===== src/rtl/inst_fetch_queue.sv =====
// Instruction fetch queue: issues sequential reads, buffers returned words, supports redirect/halt.
// Optional build macro FETCH_PERF_EN adds fetch_cnt/stall_cnt performance counters.
module inst_fetch_queue #(
  parameter int DEPTH  = 4,
  parameter int ADDR_W = 4
) (
  input  logic                     clk,
  input  logic                     sys_rst,
  output logic [ADDR_W-1:0]        imem_addr,
  output logic                     imem_rd,
  input  logic [31:0]              imem_rdata,
  input  logic                     redirect,
  input  logic [ADDR_W-1:0]        redirect_pc,
  input  logic                     halt,
  output logic [31:0]              ir,
  output logic [ADDR_W-1:0]        ir_pc,
  output logic                     ir_valid,
  input  logic                     ir_ready,
  output logic [$clog2(DEPTH):0]   fq_count
`ifdef FETCH_PERF_EN
  ,
  output logic [15:0]              fetch_cnt,
  output logic [15:0]              stall_cnt
`endif
);

  localparam int PW = $clog2(DEPTH);
  localparam int CW = PW + 1;

  logic [ADDR_W-1:0] pc;
  logic [ADDR_W-1:0] infl_pc;
  logic              inflight;
  logic [31:0]       q_data [DEPTH];
  logic [ADDR_W-1:0] q_pc   [DEPTH];
  logic [PW-1:0]     rd_ptr;
  logic [PW-1:0]     wr_ptr;
  logic [CW-1:0]     count;
  logic [CW:0]       reserved;
  logic              issue;
  logic              push;
  logic              pop;

  // Issue only when every queued entry plus the pending response still leaves a free slot.
  always_comb begin
    reserved = {1'b0, count} + {{CW{1'b0}}, inflight};
    issue    = sys_rst && !halt && !redirect && (reserved < (CW+1)'(DEPTH));
    push     = inflight && !redirect;
    pop      = ir_valid && ir_ready && !redirect;
  end

  assign imem_addr = pc;
  assign imem_rd   = issue;
  assign ir        = q_data[rd_ptr];
  assign ir_pc     = q_pc[rd_ptr];
  assign ir_valid  = (count != {CW{1'b0}});
  assign fq_count  = count;

  // Fetch PC, inflight tracking, queue pointers and occupancy; redirect overrides push and pop.
  always_ff @(posedge clk or negedge sys_rst) begin
    if (!sys_rst) begin
      pc       <= {ADDR_W{1'b0}};
      infl_pc  <= {ADDR_W{1'b0}};
      inflight <= 1'b0;
      rd_ptr   <= {PW{1'b0}};
      wr_ptr   <= {PW{1'b0}};
      count    <= {CW{1'b0}};
    end else if (redirect) begin
      pc       <= redirect_pc;
      inflight <= 1'b0;
      rd_ptr   <= {PW{1'b0}};
      wr_ptr   <= {PW{1'b0}};
      count    <= {CW{1'b0}};
    end else begin
      if (issue) begin
        pc      <= pc + {{(ADDR_W-1){1'b0}}, 1'b1};
        infl_pc <= pc;
      end
      inflight <= issue;
      if (push) wr_ptr <= wr_ptr + {{(PW-1){1'b0}}, 1'b1};
      if (pop)  rd_ptr <= rd_ptr + {{(PW-1){1'b0}}, 1'b1};
      case ({push, pop})
        2'b10:   count <= count + {{(CW-1){1'b0}}, 1'b1};
        2'b01:   count <= count - {{(CW-1){1'b0}}, 1'b1};
        default: count <= count;
      endcase
    end
  end

  // Entry storage; cleared on reset so ir/ir_pc read as zero afterwards.
  always_ff @(posedge clk or negedge sys_rst) begin
    if (!sys_rst) begin
      for (int i = 0; i < DEPTH; i++) begin
        q_data[i] <= 32'd0;
        q_pc[i]   <= {ADDR_W{1'b0}};
      end
    end else if (push) begin
      q_data[wr_ptr] <= imem_rdata;
      q_pc[wr_ptr]   <= infl_pc;
    end
  end

`ifdef FETCH_PERF_EN
  // Saturating performance counters.
  always_ff @(posedge clk or negedge sys_rst) begin
    if (!sys_rst) begin
      fetch_cnt <= 16'd0;
      stall_cnt <= 16'd0;
    end else begin
      if (push && (fetch_cnt != 16'hFFFF)) fetch_cnt <= fetch_cnt + 16'd1;
      if (ir_valid && !ir_ready && (stall_cnt != 16'hFFFF)) stall_cnt <= stall_cnt + 16'd1;
    end
  end
`endif

  inst_fetch_queue_chk #(.DEPTH(DEPTH)) u_chk (
    .clk     (clk),
    .sys_rst (sys_rst),
    .push    (push),
    .count   (count)
  );

endmodule

// Simulation-only checker: a push must never land on a full queue.
module inst_fetch_queue_chk #(
  parameter int DEPTH = 4
) (
  input logic                   clk,
  input logic                   sys_rst,
  input logic                   push,
  input logic [$clog2(DEPTH):0] count
);

  localparam int CW = $clog2(DEPTH) + 1;

  a_no_overflow: assert property (@(posedge clk) disable iff (!sys_rst)
    !(push && (count == CW'(DEPTH))))
    else $error("fetch queue overflow");

endmodule

===== config.mk =====
export PLATFORM = ihp-sg13g2
export DESIGN_NAME = inst_fetch_queue
export DESIGN_NICKNAME = d
export VERILOG_FILES = /design/src/rtl/inst_fetch_queue.sv
export SDC_FILE = /design/constraint.sdc
export NUM_CORES = 1
export LEC_CHECK = 0
export BUFFER_PORTS_ARGS = -buffer_cell sg13g2_buf_1
export CAP_MARGIN = 10
export CORE_ASPECT_RATIO = 0.75
export CORE_UTILIZATION = 30
export CTS_BUF_LIST = sg13g2_buf_8
export CTS_CLUSTER_SIZE = 6
export DETAILED_ROUTE_END_ITERATION = 16
export GPL_ROUTABILITY_DRIVEN = 0
export SYNTH_ARGS = -nofsm -noshare
export SYNTH_HDL_FRONTEND = slang
export SYNTH_SLANG_ARGS = --single-unit

===== constraint.sdc =====
create_clock -name clk -period 1.3 [get_ports clk]
set_input_delay 0.13 -clock clk [delete_from_list [all_inputs] [get_ports clk]]
set_output_delay 0.13 -clock clk [all_outputs]
set_load 0.02 [all_outputs]

===== ihp-sg13g2_excerpts/config.mk =====
# From ihp-sg13g2/config.mk (excerpt)
# The design's config.mk overrides what is set with ?=.
export DONT_USE_CELLS += \
sg13g2_lgcp_1 \
sg13g2_sighold \
sg13g2_slgcp_1 \
sg13g2_dfrbp_2
export MIN_ROUTING_LAYER    ?= Metal2
export MAX_ROUTING_LAYER    ?= Metal5

===== ihp-sg13g2_excerpts/tech.lef =====
# From ihp-sg13g2/lef/sg13g2_tech.lef (excerpt)
LAYER Metal2
  TYPE ROUTING ;
  DIRECTION VERTICAL ;
  PITCH 0.48 ;
  WIDTH 0.20 ;
END Metal2
LAYER Metal3
  TYPE ROUTING ;
  DIRECTION HORIZONTAL ;
  PITCH 0.42 ;
  WIDTH 0.20 ;
END Metal3
LAYER Metal4
  TYPE ROUTING ;
  DIRECTION VERTICAL ;
  PITCH 0.48 ;
  WIDTH 0.20 ;
END Metal4
LAYER Metal5
  TYPE ROUTING ;
  DIRECTION HORIZONTAL ;
  PITCH 0.42 ;
  WIDTH 0.20 ;
END Metal5
# From ihp-sg13g2/lef/sg13g2_stdcell.lef (excerpt)
SITE CoreSite
  CLASS CORE ;
  SIZE 0.48 BY 3.78 ;
END CoreSite

===== ihp-sg13g2_excerpts/setRC.tcl =====
# From ihp-sg13g2/setRC.tcl (excerpt)
# kohm/um and pF/um, for estimates until the routed wires are extracted.
set_layer_rc -layer Metal2 -resistance 2.53519E-03 -capacitance 1.69121E-04
set_layer_rc -layer Metal3 -resistance 1.54329E-03 -capacitance 1.82832E-04
set_layer_rc -layer Metal4 -resistance 6.31424E-04 -capacitance 1.66454E-04
set_layer_rc -layer Metal5 -resistance 6.84051E-04 -capacitance 8.57431E-05
set_wire_rc -signal -resistance 2.07259E-03 -capacitance 1.73072E-04
set_wire_rc -clock -resistance 2.48603E-03 -capacitance 1.44812E-04

===== ihp-sg13g2_excerpts/cells.lib =====
/* An excerpt, not the whole library; the values are those that the flow read. It holds, for a
   selection of cell families, the type with the most total area after synthesis of the first run.
   Some cells of the worst setup path after layout of the first run are included. Some of that
   path's arcs have their delay table, in full. Further tables are examples, with their first few
   index points only. Everything else is left out. */
/* ihp-sg13g2/lib/sg13g2_stdcell_typ_1p20V_25C.lib */
library (sg13g2_stdcell_typ_1p20V_25C) {
  delay_model : table_lookup;
  capacitive_load_unit (1,pf);
  leakage_power_unit : "1pW";
  time_unit : "1ns";
  voltage_unit : "1V";
  input_threshold_pct_fall : 50;
  input_threshold_pct_rise : 50;
  nom_temperature : 25;
  nom_voltage : 1.2;
  output_threshold_pct_fall : 50;
  output_threshold_pct_rise : 50;
  slew_lower_threshold_pct_fall : 20;
  slew_lower_threshold_pct_rise : 20;
  slew_upper_threshold_pct_fall : 80;
  slew_upper_threshold_pct_rise : 80;
  operating_conditions (sg13g2_stdcell_typ_1p20V_25C) {
    process : 1;
    temperature : 25;
    voltage : 1.2;
  }
  lu_table_template (TIMING_DELAY_7x7ds1) {
    variable_1 : input_net_transition;
    variable_2 : total_output_net_capacitance;
  }
  power_lut_template (passive_POWER_7x1ds1) {
    variable_1 : input_transition_time;
  }
  cell (sg13g2_buf_8) {
    area : 23.5872;
    cell_leakage_power : 692.69;
    pin (X) {
      direction : "output";
      function : "A";
      timing () {
        related_pin : "A";
        timing_sense : positive_unate;
        timing_type : combinational;
        cell_fall (TIMING_DELAY_7x7ds1) {
          index_1 ("0.0186, 0.0966, 0.174, 0.3294, 0.6408, 1.263, 2.5074");
          index_2 ("0.001, 0.1872, 0.312, 0.5184, 0.864, 1.44, 2.4");
          values ( \
            "0.0630408, 0.128584, 0.164302, 0.222447, 0.319423, 0.480942, 0.749679", \
            "0.100198, 0.166951, 0.202729, 0.260967, 0.357986, 0.519298, 0.787991", \
            "0.124937, 0.193854, 0.229647, 0.287936, 0.384826, 0.546217, 0.814808", \
            "0.160674, 0.234479, 0.270332, 0.328381, 0.425315, 0.58644, 0.855168", \
            "0.209615, 0.292884, 0.329405, 0.386781, 0.483137, 0.643491, 0.912004", \
            "0.270826, 0.368124, 0.405768, 0.465241, 0.5607, 0.720198, 0.98756", \
            "0.347584, 0.465706, 0.509064, 0.569767, 0.666411, 0.82741, 1.09411" \
          );
        }
      }
    }
    pin (A) {
      direction : "input";
      capacitance : 0.00856578;
      rise_capacitance : 0.00870885;
      fall_capacitance : 0.00842272;
    }
  }
  cell (sg13g2_dfrbpq_1) {
    area : 48.9888;
    cell_leakage_power : 510.516;
    pin (Q) {
      direction : "output";
      function : "IQ";
    }
    pin (CLK) {
      direction : "input";
      capacitance : 0.00276968;
      rise_capacitance : 0.00296935;
      fall_capacitance : 0.00253673;
      internal_power () {
        rise_power (passive_POWER_7x1ds1) {
          index_1 ("0.0186, 0.0966");
          values ( \
            "0.0110468, 0.0106605" \
          );
        }
      }
    }
    pin (D) {
      direction : "input";
      capacitance : 0.00141962;
      rise_capacitance : 0.00140953;
      fall_capacitance : 0.00142972;
    }
    pin (RESET_B) {
      direction : "input";
      capacitance : 0.00508666;
      rise_capacitance : 0.00509659;
      fall_capacitance : 0.00507838;
    }
    ff (IQ,IQN) {
      clear : "RESET_B'";
      clocked_on : "CLK";
      next_state : "D";
    }
  }
  cell (sg13g2_dfrbpq_2) {
    area : 50.8032;
    pin (Q) {
      direction : "output";
      function : "IQ";
      timing () {
        related_pin : "CLK";
        timing_sense : non_unate;
        timing_type : rising_edge;
        cell_rise (TIMING_DELAY_7x7ds1) {
          index_1 ("0.0186, 0.0966, 0.174, 0.3294, 0.6408, 1.263, 2.5074");
          index_2 ("0.001, 0.0468, 0.078, 0.1296, 0.216, 0.36, 0.6");
          values ( \
            "0.167479, 0.239245, 0.282804, 0.354412, 0.474129, 0.673521, 1.006", \
            "0.205028, 0.276785, 0.320311, 0.392013, 0.511729, 0.711206, 1.04357", \
            "0.230715, 0.302456, 0.345941, 0.417511, 0.537241, 0.736556, 1.0695", \
            "0.269105, 0.340814, 0.384362, 0.455974, 0.575667, 0.774967, 1.10725", \
            "0.3243, 0.396061, 0.439583, 0.511148, 0.630938, 0.830225, 1.16242", \
            "0.400433, 0.47233, 0.515871, 0.587529, 0.707205, 0.906748, 1.23883", \
            "0.502744, 0.575123, 0.618683, 0.690349, 0.810033, 1.00941, 1.34157" \
          );
        }
      }
    }
    pin (CLK) {
      direction : "input";
      capacitance : 0.00277906;
      rise_capacitance : 0.00297907;
      fall_capacitance : 0.00254571;
    }
    pin (D) {
      direction : "input";
      capacitance : 0.00142328;
      rise_capacitance : 0.00141333;
      fall_capacitance : 0.00143324;
    }
    pin (RESET_B) {
      direction : "input";
      capacitance : 0.00513072;
      rise_capacitance : 0.00514108;
      fall_capacitance : 0.00512209;
    }
    ff (IQ,IQN) {
      clear : "RESET_B'";
      clocked_on : "CLK";
      next_state : "D";
    }
  }
  cell (sg13g2_mux2_1) {
    area : 18.144;
    cell_leakage_power : 246.339;
    pin (X) {
      direction : "output";
      function : "(!S*A0)+(S*A1)";
    }
    pin (A0) {
      direction : "input";
      capacitance : 0.00278055;
      rise_capacitance : 0.00282301;
      fall_capacitance : 0.00273808;
    }
    pin (A1) {
      direction : "input";
      capacitance : 0.00288461;
      rise_capacitance : 0.0029269;
      fall_capacitance : 0.00284232;
    }
    pin (S) {
      direction : "input";
      capacitance : 0.00505031;
      rise_capacitance : 0.00509659;
      fall_capacitance : 0.00500403;
    }
  }
  cell (sg13g2_xnor2_1) {
    area : 14.5152;
    cell_leakage_power : 194.767;
    pin (Y) {
      direction : "output";
      function : "!(A^B)";
    }
    pin (A) {
      direction : "input";
      capacitance : 0.00562179;
      rise_capacitance : 0.00565498;
      fall_capacitance : 0.0055886;
    }
    pin (B) {
      direction : "input";
      capacitance : 0.00508831;
      rise_capacitance : 0.00510961;
      fall_capacitance : 0.00506701;
    }
  }
}

* Word-level counts from Yosys, hierarchy flattened *
Index checks and enable logic that the tools add are counted.

operators by class
  $add $sub $neg = 6
  $lt $le $gt $ge = 4
  eq/ne operators = 2
  multiplexer cells = 21
  bitwise gates (word level) = 3
  reduce and logical (&&, ||, !) cells = 15

operator list
  kind                 number
  $bwmux 128           1
  $mux 32              3
  $bmux 32 s2          1
  $demux 32 s2         1
  $mux 4               5
  $bwmux 16            1
  $bmux 4 s2           1
  $demux 4 s2          1
  $mux 2               4
  $logic_and 1x1->1    7
  $ge 3x3->1 const B   2
  $not 2->3            2
  $pmux 3 s2           1
  $reduce_bool 2->1    3
  $reduce_bool 3->1    2
  $add 2x1->2 const B  2
  $add 3x1->4          1
  $add 4x1->4 const B  1
  $lt 4x3->1 const B   1
  $add 3x1->3 const B  1
  $lt 3x1->1 const B   1
  $mux 3               1
  $sub 3x1->3 const B  1
  $eq 2x1->1 const B   1
  5 further kinds      6

storage, ports and cells
  bits in registers = 160
  input port bits = 41
  output and inout port bits = 45
  logic and storage cells = 65

* Depth between registers and ports, before layout *
Gate-level depths: netlist of the first run.

  depth after elaboration = 6
  mapped depth = 7
  gate-level depth less buffers = 5

* Worst setup path after synthesis of the first run *
OpenSTA, ideal clock, no wires.

  path kind = flip-flop to flip-flop
  start = register count[1], in the netlist fq_count[1]
  end = register pc[1], in the netlist imem_addr[1]
  library setup time = 0.127 ns
  arrival time = 0.895 ns
  data required time = 1.173 ns
  path slack = 0.278 ns
  stages on the path, launching flop included = 8
  path buffers = 2
  clock period less this slack = 1.022 ns
  cells stage by stage = dfrbpq_1 buf_8 nand3_1 nand3_1 buf_8 inv_2 mux2_1 o21ai_1

between the ends
  word-level cells in the longest chain between the ends = 4

RTL lines
  item                         line  RTL
  start, declared              37    logic [CW-1:0] count;
  start signal, assigned       66    count <= {CW{1'b0}};
  start signal, assigned       72    count <= {CW{1'b0}};
  start signal, assigned       82    2'b10: count <= count + {{(CW-1){1'b0}}, 1'b1};
  $add 3x1->4                  45    reserved = {1'b0, count} + {{CW{1'b0}}, inflight};
  $lt 4x3->1                   46    issue = sys_rst && !halt && !redirect && (reserved < (CW+1)'(DEPTH));
  $logic_and 1x1->1            46
  named net imem_rd            10    output logic imem_rd,
  $reduce_bool 2->1 (no line)  -
  end signal, assigned         61    pc <= {ADDR_W{1'b0}};
  end signal, assigned         68    pc <= redirect_pc;
  end signal, assigned         75    pc <= pc + {{(ADDR_W-1){1'b0}}, 1'b1};
  end, declared                30    logic [ADDR_W-1:0] pc;

The timed path passes the listed nets, and every way through them passes these cells.
A chain may end at the register's enable or synchronous reset.

* Worst setup path after layout of the first run *
  start = register rd_ptr[0]
  end = output ir[8]

between the ends
  word-level cells in the longest chain between the ends = 4

RTL lines
  item                                        line  RTL
  start, declared                             35    logic [PW-1:0] rd_ptr;
  start signal, assigned                      64    rd_ptr <= {PW{1'b0}};
  start signal, assigned                      70    rd_ptr <= {PW{1'b0}};
  start signal, assigned                      80    if (pop) rd_ptr <= rd_ptr + {{(PW-1){1'b0}}, 1'b1};
  $not 2->3 (not written as such)             53    assign ir = q_data[rd_ptr];
  $bmux 32 s2                                 53
  $mux 32 (not written as such) (2 in a row)  53
  end, declared                               15    output logic [31:0] ir,

Every way passes these cells. The select of a mux whose other input is x is not followed.

* Use of the excerpt's cells after synthesis of the first run *
cells by type
  cell type                      number  area of all instances (um^2)
  dfrbpq_1                       160     7838.2
  mux2_1                         149     2703.5
  buf_8                          15      353.8
  xnor2_1                        6       87.1
  types not in the excerpt (24)  104     2275.2
  all cells                      434     13257.7

* Worst setup path after layout of the first run, arc by arc *
Extracted parasitics: loads include the wires, and delays are computed at the effective capacitance, not at the whole load.

start of the path
  path kind = flip-flop to output port
  clock arrival at the launching flip-flop = 0.3046 ns

arc by arc
  cell type  pins    edges       input wire delay (ns)  input transition (ns)  load (pF)  cell delay (ns)  output arrival (ns)
  dfrbpq_2   CLK->Q  rise->rise  0.0000                 0.0256                 0.0204     0.2011           0.5057
  buf_8      A->X    rise->rise  0.0001                 0.0535                 0.0886     0.1060           0.6117
  buf_8      A->X    rise->rise  0.0029                 0.0568                 0.1052     0.1140           0.7286
  mux4_1     S0->X   rise->fall  0.0012                 0.0649                 0.0147     0.2674           0.9973
  buf_8      A->X    fall->fall  0.0003                 0.0744                 0.0236     0.0976           1.0952

end of the path
  arrival time = 1.0957 ns
  data required time = 1.1700 ns
  path slack = 0.0743 ns

==> results of run 1 <==
sequential cells by signal, indices dropped and copies added (netlist names):
register   flops
fq_count       3
imem_addr      4
q_pc          16
rd_ptr         2
wr_ptr         2
inflight       1
q_data       128
infl_pc        4
Yosys cell counts:
master | count | area share [%]
buf_4 | 1 | 0.11
buf_16 | 7 | 2.4
and4_1 | 1 | 0.11
or3_1 | 1 | 0.096
nand2b_1 | 1 | 0.068
buf_1 | 4 | 0.22
a22oi_1 | 2 | 0.16
a221oi_1 | 1 | 0.11
nor2_2 | 2 | 0.16
nand2_1 | 7 | 0.38
nand3_1 | 5 | 0.34
buf_8 | 15 | 2.7
nor2b_1 | 8 | 0.55
mux2_1 | 149 | 20
dfrbpq_1 | 160 | 59
inv_2 | 1 | 0.055
nand3b_1 | 2 | 0.19
mux4_1 | 36 | 10
a21oi_1 | 2 | 0.14
nor4_1 | 1 | 0.082
nand2b_2 | 1 | 0.11
o21ai_1 | 5 | 0.34
inv_1 | 2 | 0.082
nor2_1 | 6 | 0.33
xor2_1 | 3 | 0.33
nor3_2 | 2 | 0.25
xnor2_1 | 6 | 0.66
buf_2 | 3 | 0.21
power by group through the flow:
stage / combinational (mW) / clock (mW) / sequential, mW
detailed placement: 1.48 / 0 / 7.68
CTS: 1.54 / 4.30 / 7.62
global route: 1.67 / 4.53 / 7.66
finish: 1.53 / 4.25 / 7.62
global placement: 1.46 / 0 / 7.64
floorplan: 0.996 / 0 / 7.60
stage by stage:
stage | std cells | hold slack, ns | utilization (%)
after global routing | 614 | 0.0193 | 35.4
after floorplan | 434 | 0.227 | -
after detailed placement | 562 | 0.301 | 32.4
final | 614 | 0.0517 | 35.4
after global placement | 562 | 0.302 | 32.4
after CTS | 614 | 0.0200 | 35.3
cells by family after synthesis:
family	count (synthesis)	synth area share [%]
xor+xnor	9	0.985
flops	160	59.1
simple gates	37	2.67
buf+inv	33	5.73
compound gates	10	0.752
mux	185	30.7
critical path: stages, from the launching register on:
cell and delay (ns):
dfrbpq_2 0.20, buf_8 0.11, buf_8 0.11, mux4_1 0.27, buf_8 0.10
layout make-up:
cell class                      count  area share (%)
Timing Repair Buffer              161            10.4
Clock buffer                       49            7.58
Inverter                            3           0.119
Sequential cell                   160            51.4
Multi-Input combinational cell    241            30.5
layer usage:
layer	track usage, %	vias to the layer above
Metal1	-	2140
Metal5	0	-
Metal2	13.5	2008
Metal3	8.69	27
Metal4	0	0
worst paths after layout:
path | start | endpoint | slack, ns | depth (start not counted)
max | rd_ptr[0]$_DFFE_PN0P_ | ir[8] | 0.07 | 4
max in group asynchronous | sys_rst | q_data[108]$_DFFE_PN0P_ | 0.40 | 5
min reg2reg | q_data[11]$_DFFE_PN0P_ | q_data[11]$_DFFE_PN0P_ | 0.31 | 1
min in group asynchronous | sys_rst | q_data[87]$_DFFE_PN0P_ | 0.33 | 3
min | redirect_pc[1] | imem_addr[1]$_DFFE_PN0P_ | 0.05 | 3
max reg2reg | wr_ptr[0]$_DFFE_PN0P_ | q_data[13]$_DFFE_PN0P_ | 0.16 | 5
what timing repair did:
item,4_1_cts,5_1_grt
setup buffers,2,0
hold endpoints to repair,1,0
endpoints found under the setup margin,35,17
hold buffers,1,0
gates resized for setup,14,15
==> metrics, run 1 <==
result of the run=complete, but fails checks; violated checks=fanout limit; CTS root buf=buf_8; TritonCTS buffer count=49; Avg Inst Size Synth=30.5 um2; Routed Antenna Nets=0; distinct cell type count after synthesis=28; die width=278 um; growth of design area from synthesis to finish=15.1%; count of boundary I/O pins=86; type of element launching the critical path=register; wl on Metal2=13.5 mm; DR top layer=Metal4; Final Net Count=657; top fanout value on the critical path=8; multi-input gate area in the final layout=4660 um2; register area share after synthesis=59.1%; most frequent standard cell in the layout excluding fill and tap cells=dfrbpq_1; CP endpoint kind=primary output; Tapcell Cnt=0; H-tree levels=5; slew margin rel.=90.6%; site row count=47; detailed-route DRC error count=0; min Tclk post-route=1.23 ns; total cell area at the placement stage=14,000 um2; number of global-route vias before repair=4,798; fraction of power spent switching nets=18.0%; Metal3 routed wirelength=10.7 mm; overall die height=217 um; logic gate share of total power=11.4%; Seq cells post-synth=160; total of endpoints with negative setup slack in the final report=0; total length of routed Metal4 wires=133 um; global-route congestion overflow total=0; antenna diode instance count=0; Net Switching=2.41 mW; area of the core=43,100 um2; clock slew at reported path FFs=0.03 ns; via density per instance=6.80; initial antenna violation count=0; global-route wire length before repair=37.3 mm; Worst Max-Slew Pin Slew=0.236 ns; kind of critical path=register to primary output; setup repair after global routing missed its margin=yes; Max-Cap Viols=0; FF/Latch Area=7840 um2; final standard cell area without fillers=15,300 um2; relative contribution of the clock network to total power=31.7%; overall track demand over capacity in global routing=5.44%; final clock period utilization by the worst path=94.3%; setup skew after layout=0.00640 ns; source-to-sink clock delay at the later pin of the worst-skew pair=0.31 ns; Syn Inst Count=434; fillers=2,602; pins over their fanout limit=1; final setup margin=0.0743 ns; setup TNS=0 ns; largest net degree at the start of global routing=17; Detailed Route WL=24.3 mm; power density over the cells=879 nW/um2; portion of total power attributed to sequential cells=56.9%; routed len/inst=39.6 um; Post-Synthesis Net Count=475; number of search-and-repair iterations in the first detailed-routing pass=4; Max Clk Rate=0.816 GHz; leakage power total=1850 nW; quantity of I/O buffers inserted on ports=85; Warnings, synthesis=1; initial core utilization=30.8%; clock tree from TritonCTS=done; internal power=11.0 mW; commonest cells after routing, fill and taps aside=dfrbpq_1, mux2_1, buf_1; number of DRC violations after detailed-routing iteration 0=168; maximum clock path buffer count=3; overall power consumption=13.4 mW; detailed placement HPWL=17.9 mm; pre-CTS worst setup slack=0.0734 ns; worst IR drop on VDD=5410 uV; final number of max-transition violations=0; worst hold path type=input pin to register; ratio of cells with drive above 1 in the final layout=17.6%; CTS sink cnt=160; endpoint arrival time on the critical path=1.10 ns; final count of hold timing violations=0; data required time of the critical path=1.17 ns; total via count in the routed design=4,175; floorplan die area=60,300 um2; netlist area before placement=13,300 um2
Note: power is estimated with default switching activity, not from simulation.
==> inputs of run 2 (changes only) <==
CTS_BUF_LIST = unset   (was sg13g2_buf_8)
==> run 2 against run 1 <==
The flow still finishes with violations (fanout limit); critical path depth unchanged; setup slack got worse by 0.071 ns; non-clock buffer count increased by 36; count of clock-buffer cells in the layout unchanged; design area increased by 7.0%; critical endpoint is now ir[11].
==> metrics, run 2 (synthesized netlist as in run 1, its figures left out) <==
final standard cell area without fillers=16,300 um2 (was 15,300 um2); kind of critical path=register to primary output (unchanged); portion of total power attributed to sequential cells=52.2% (was 56.9%); Cell Count Post-Placement=562 (unchanged); clock tree from TritonCTS=done (unchanged); number of global-route vias before repair=4,988 (was 4,798); result of the run=complete, but fails checks (unchanged); site row count=47 (unchanged); setup repair after global routing missed its margin=yes (unchanged); initial antenna violation count=0 (unchanged); routed len/inst=37.9 um (was 39.6 um); growth of design area from synthesis to finish=23.2% (was 15.1%); overall track demand over capacity in global routing=5.49% (was 5.44%); via density per instance=6.63 (was 6.80); CTS root buf=buf_8 (unchanged); largest registers ranked by flip-flop count=q_data: 128 flops, q_pc: 16 flops (unchanged); Tapcell Cnt=0 (unchanged); startpoint of the most critical hold path=imem_rdata[7] (was redirect_pc[1]); global-route wire length before repair=38.0 mm (was 37.3 mm); R2R Path Start=wr_ptr[0]$_DFFE_PN0P_ (unchanged); beginning of the critical path=rd_ptr[0]$_DFFE_PN0P_ (unchanged); H-tree levels=5 (unchanged); Top reg by flops=q_data (unchanged); relative contribution of the clock network to total power=36.3% (was 31.7%); slew margin rel.=90.9% (was 90.6%); top fanout value on the critical path=8 (unchanged); initial core utilization=30.8% (unchanged); violated checks=fanout limit (unchanged); final setup margin=0.00339 ns (was 0.0743 ns); final clock period utilization by the worst path=99.7% (was 94.3%); fillers=2,522 (was 2,602); pins over their fanout limit=1 (unchanged); ratio of cells with drive above 1 in the final layout=18.5% (was 17.6%); multi-input gate area in the final layout=4660 um2 (unchanged); count of boundary I/O pins=86 (unchanged); floorplan die area=60,300 um2 (unchanged); final number of max-transition violations=0 (unchanged); detailed placement HPWL=17.9 mm (unchanged); Largest register FFs=128 (unchanged); data required time of the critical path=1.17 ns (about the same); Non-Filler Instances=650 (was 614); FF/Latch Area=7840 um2 (unchanged); number of DRC violations after detailed-routing iteration 0=176 (was 168); logic gate share of total power=11.5% (was 11.4%); worst hold path type=input pin to register (unchanged); Detailed Route WL=24.6 mm (was 24.3 mm); worst IR drop on VDD=7380 uV (was 5410 uV); largest net degree at the start of global routing=17 (unchanged); total of endpoints with negative setup slack in the final report=0 (unchanged); internal power=12.0 mW (was 11.0 mW); area of the core=43,100 um2 (unchanged); Final Net Count=693 (was 657); Max Clk Rate=0.771 GHz (was 0.816 GHz); overall power consumption=14.6 mW (was 13.4 mW); setup skew after layout=0.00647 ns (was 0.00640 ns); clock slew at reported path FFs=0.03 ns (about the same); total cell area at the placement stage=14,000 um2 (unchanged); Worst Max-Slew Pin Slew=0.227 ns (was 0.236 ns); global-route congestion overflow total=0 (unchanged); detailed-route DRC error count=0 (unchanged); quantity of I/O buffers inserted on ports=85 (unchanged); most frequent standard cell in the layout excluding fill and tap cells=dfrbpq_1 (unchanged); source-to-sink clock delay at the later pin of the worst-skew pair=0.37 ns (was 0.31 ns); die width=278 um (unchanged); pre-CTS worst setup slack=0.0734 ns (unchanged); overall die height=217 um (unchanged); fraction of power spent switching nets=17.7% (was 18.0%); power density over the cells=894 nW/um2 (was 879 nW/um2); endpoint arrival time on the critical path=1.17 ns (was 1.10 ns); Net Switching=2.59 mW (was 2.41 mW); CTS sink cnt=160 (unchanged); antenna diode instance count=0 (unchanged); Routed Antenna Nets=0 (unchanged); maximum clock path buffer count=3 (unchanged); TritonCTS buffer count=49 (unchanged); min Tclk post-route=1.30 ns (was 1.23 ns); number of search-and-repair iterations in the first detailed-routing pass=4 (unchanged); CP endpoint kind=primary output (unchanged); commonest cells after routing, fill and taps aside=dfrbpq_1, mux2_1, buf_1 (unchanged); final count of hold timing violations=0 (unchanged); total via count in the routed design=4,311 (was 4,175); Max-Cap Viols=0 (unchanged); type of element launching the critical path=register (unchanged); leakage power total=1810 nW (was 1850 nW)
[run 2: cell count changes in the layout (fill, tap and decap cells not counted)]
cell,previous run,this run
buf_1,109,98
dlygate4sd3_1,1,36
buf_8,66,54
buf_2,22,29
buf_4,12,11
buf_16,0,18
[run 2: area by class of cell]
class | instances | area share [%]
flip-flops and latches | 160 | 48.0
multi-input cells | 241 | 28.5
repair buffers | 197 | 14.1
clock buffers | 49 | 9.21
inverters | 3 | 0.111
[run 2: power groups by stage]
stage	sequential, mW	clock (mW)	combinational [mW]
after CTS	7.62	5.35	1.66
after global routing	7.66	5.58	1.82
after floorplan	7.60	0	0.996
final	7.62	5.30	1.68
after global placement	7.64	0	1.46
after detailed placement	7.68	0	1.48
[run 2: per-layer routing]
metal	track usage (%)	vias to the layer above	routed length, um
Metal4	0	0	128
Metal5	0	-	0
Metal2	13.5	2071	13600
Metal3	8.85	27	10800
Metal1	-	2213	-
[run 2: what timing repair did]
action | 4_1_cts | 5_1_grt
pin swaps | 0 | 0
setup buffers | 2 | 1
setup endpoints to repair | 36 | 35
hold endpoints to repair | 118 | 0
gates resized for setup | 32 | 14
hold buffers | 36 | 0
[run 2: critical path: stages (launching register included)]
cell	delay, ns
dfrbpq_2	0.20
buf_8	0.11
buf_8	0.09
mux4_1	0.28
buf_8	0.11
[run 2: path summary, 6_finish.rpt]
path	endpoint	slack, ns	depth (start not counted)
min	q_data[103]$_DFFE_PN0P_	0.02	2
max	ir[11]	0.003	4
min in group asynchronous	q_data[87]$_DFFE_PN0P_	0.27	3
min reg2reg	q_data[11]$_DFFE_PN0P_	0.31	1
max reg2reg	q_data[65]$_DFFE_PN0P_	0.15	5
max in group asynchronous	q_data[108]$_DFFE_PN0P_	0.46	5
[run 2: stage by stage]
stage | TNS, ns | utilization [%] | hold WS [ns]
2_1_floorplan | 0 | - | 0.227
3_3_place_gp | 0 | 32.4 | 0.302
3_5_place_dp | 0 | 32.4 | 0.301
4_1_cts | -0.324 | 37.6 | 0.000131
5_1_grt | -1.52 | 37.9 | 0.00463
6_report | 0 | 37.9 | 0.0245
==> inputs of run 3 (changes only) <==
CORE_UTILIZATION = 58   (was 30)
GPL_ROUTABILITY_DRIVEN = unset   (was 0)
PLACE_DENSITY = 0.82   (was unset)
==> run 3 against run 2 <==
The flow still finishes with violations (fanout limit); count of clock-buffer cells in the layout unchanged; routed wire length down 4.9%; worst hold slack got worse by 0.0056 ns; sequential cell count did not move; clock skew up 0.0023 ns; total power decreased by 0.33%; setup slack improved by 0.040 ns; die area fell by 42%; non-clock buffer count grew 1; first-iteration DRC count up 18%; fmax is 3.2% higher; largest cell class unchanged; largest power group unchanged.
==> metrics, run 3 (synthesized netlist as in run 1, its figures left out) <==
routed len/inst=36.0 um (was 37.9 um); final clock period utilization by the worst path=96.6% (was 99.7%); setup TNS=0 ns (unchanged); final number of max-transition violations=0 (unchanged); leakage power total=548 nW (was 1810 nW); antenna diode instance count=0 (unchanged); number of global-route vias before repair=4,999 (was 4,988); floorplan die area=34,800 um2 (was 60,300 um2); clock slew at reported path FFs=0.03 ns (about the same); R2R Path Start=wr_ptr[1]$_DFFE_PN0P_ (was wr_ptr[0]$_DFFE_PN0P_); via density per instance=6.78 (was 6.63); H-tree levels=5 (unchanged); total of endpoints with negative setup slack in the final report=0 (unchanged); fillers=790 (was 2,522); setup repair after global routing missed its margin=yes (unchanged); count of boundary I/O pins=86 (unchanged); Max Clk Rate=0.796 GHz (was 0.771 GHz); pins over their fanout limit=1 (unchanged); slew margin rel.=90.7% (was 90.9%); type of element launching the critical path=register (unchanged); Routed Antenna Nets=0 (unchanged); TritonCTS buffer count=49 (unchanged); maximum clock path buffer count=3 (unchanged); source-to-sink clock delay at the later pin of the worst-skew pair=0.37 ns (about the same); overall track demand over capacity in global routing=9.12% (was 5.49%); top fanout value on the critical path=8 (unchanged); min Tclk post-route=1.26 ns (was 1.30 ns); detailed placement HPWL=16.2 mm (was 17.9 mm); beginning of the critical path=rd_ptr[0]$_DFFE_PN0P_ (unchanged); ratio of cells with drive above 1 in the final layout=21.2% (was 18.5%); CTS sink cnt=160 (unchanged); worst IR drop on VDD=11,700 uV (was 7380 uV); number of search-and-repair iterations in the first detailed-routing pass=4 (unchanged); worst hold path type=input pin to register (unchanged); largest registers ranked by flip-flop count=q_data: 128 flops, q_pc: 16 flops (unchanged); die width=210 um (was 278 um); endpoint arrival time on the critical path=1.13 ns (was 1.17 ns); initial core utilization=59.2% (was 30.8%); global-route wire length before repair=36.8 mm (was 38.0 mm); Final Net Count=694 (was 693); kind of critical path=register to primary output (unchanged); clock tree from TritonCTS=done (unchanged); initial antenna violation count=0 (unchanged); Cell Count Post-Placement=561 (was 562); quantity of I/O buffers inserted on ports=85 (unchanged); result of the run=complete, but fails checks (unchanged); Worst Max-Slew Pin Slew=0.232 ns (was 0.227 ns); detailed-route DRC error count=0 (unchanged); setup skew after layout=0.00878 ns (was 0.00647 ns); Non-Filler Instances=651 (was 650); Max-Cap Viols=0 (unchanged); data required time of the critical path=1.17 ns (about the same); most frequent standard cell in the layout excluding fill and tap cells=dfrbpq_1 (unchanged); power density over the cells=892 nW/um2 (was 894 nW/um2); violated checks=fanout limit (unchanged); startpoint of the most critical hold path=imem_rdata[15] (was imem_rdata[7]); CTS root buf=buf_8 (unchanged); CP endpoint kind=primary output (unchanged); number of DRC violations after detailed-routing iteration 0=207 (was 176); Largest register FFs=128 (unchanged); Detailed Route WL=23.4 mm (was 24.6 mm); site row count=34 (was 47); global-route congestion overflow total=0 (unchanged); global placer's final weighted congestion=0.507; Top reg by flops=q_data (unchanged); area of the core=22,400 um2 (was 43,100 um2); final count of hold timing violations=0 (unchanged); largest net degree at the start of global routing=17 (unchanged); commonest cells after routing, fill and taps aside=dfrbpq_1, mux2_1, buf_1 (unchanged); overall die height=166 um (was 217 um); growth of design area from synthesis to finish=23.1% (was 23.2%); Tapcell Cnt=0 (unchanged); total via count in the routed design=4,413 (was 4,311)
-- run 3: routing by layer --
layer / up-vias / wire length [um] / global-route usage [%]
Metal4: 2 / 180 / 0
Metal1: 2219 / - / -
Metal2: 2156 / 12600 / 22.5
Metal5: - / 6 / 0
Metal3: 36 / 10600 / 14.8
-- run 3: final cells by class --
| cell class | instances | area [um2] | area share [%] |
|---|---|---|---|
| multi-input cells | 241 | 4660 | 28.6 |
| inverters | 3 | 18.1 | 0.111 |
| repair buffers | 198 | 2290 | 14.0 |
| flip-flops and latches | 160 | 7840 | 48.1 |
| clock buffers | 49 | 1500 | 9.22 |
-- run 3: worst paths after layout --
kind                            slack (ns)  cells past startpoint                 endpoint
worst max-delay path                  0.04                      4                    ir[9]
worst min-delay path                  0.02                      2   q_data[15]$_DFFE_PN0P_
worst max register to register        0.16                      5   q_data[54]$_DFFE_PN0P_
worst min register to register        0.32                      1  q_data[109]$_DFFE_PN0P_
max in group asynchronous             0.69                      5   q_data[81]$_DFFE_PN0P_
min in group asynchronous             0.11                      2   q_data[30]$_DFFE_PN0P_
-- run 3: worst max-delay path: stages (launching register included) --
cell      delay, ns
dfrbpq_2       0.20
buf_8          0.10
buf_8          0.11
mux4_1         0.24
buf_2          0.11
-- run 3: through the flow --
step                      cell area [um2]  hold WS, ns  total power, mW  setup slack, ns  utilization (%)
after floorplan                     13300        0.227             8.60            0.278                -
after global placement              14000        0.289             9.09            0.139             62.3
after detailed placement            14000        0.309             9.13           0.0450             62.3
after CTS                           16200     0.000805             14.5          0.00211             72.2
after global routing                16300      0.00283             15.0          -0.0271             72.9
final                               16300       0.0189             14.6           0.0436             72.9
-- run 3: repair_timing --
action,CTS,global route
setup endpoints to repair,30,42
pin swaps,0,1
hold buffers,32,1
resized for setup,15,27
setup buffers,5,3
hold endpoints to repair,86,1
-- run 3: where the power goes --
group          switching (mW)  total [mW]  internal [mW]
Sequential              0.232        7.63           7.40
Clock                    1.64        5.28           3.65
Combinational           0.696        1.64          0.946
Total                    2.57        14.6           12.0
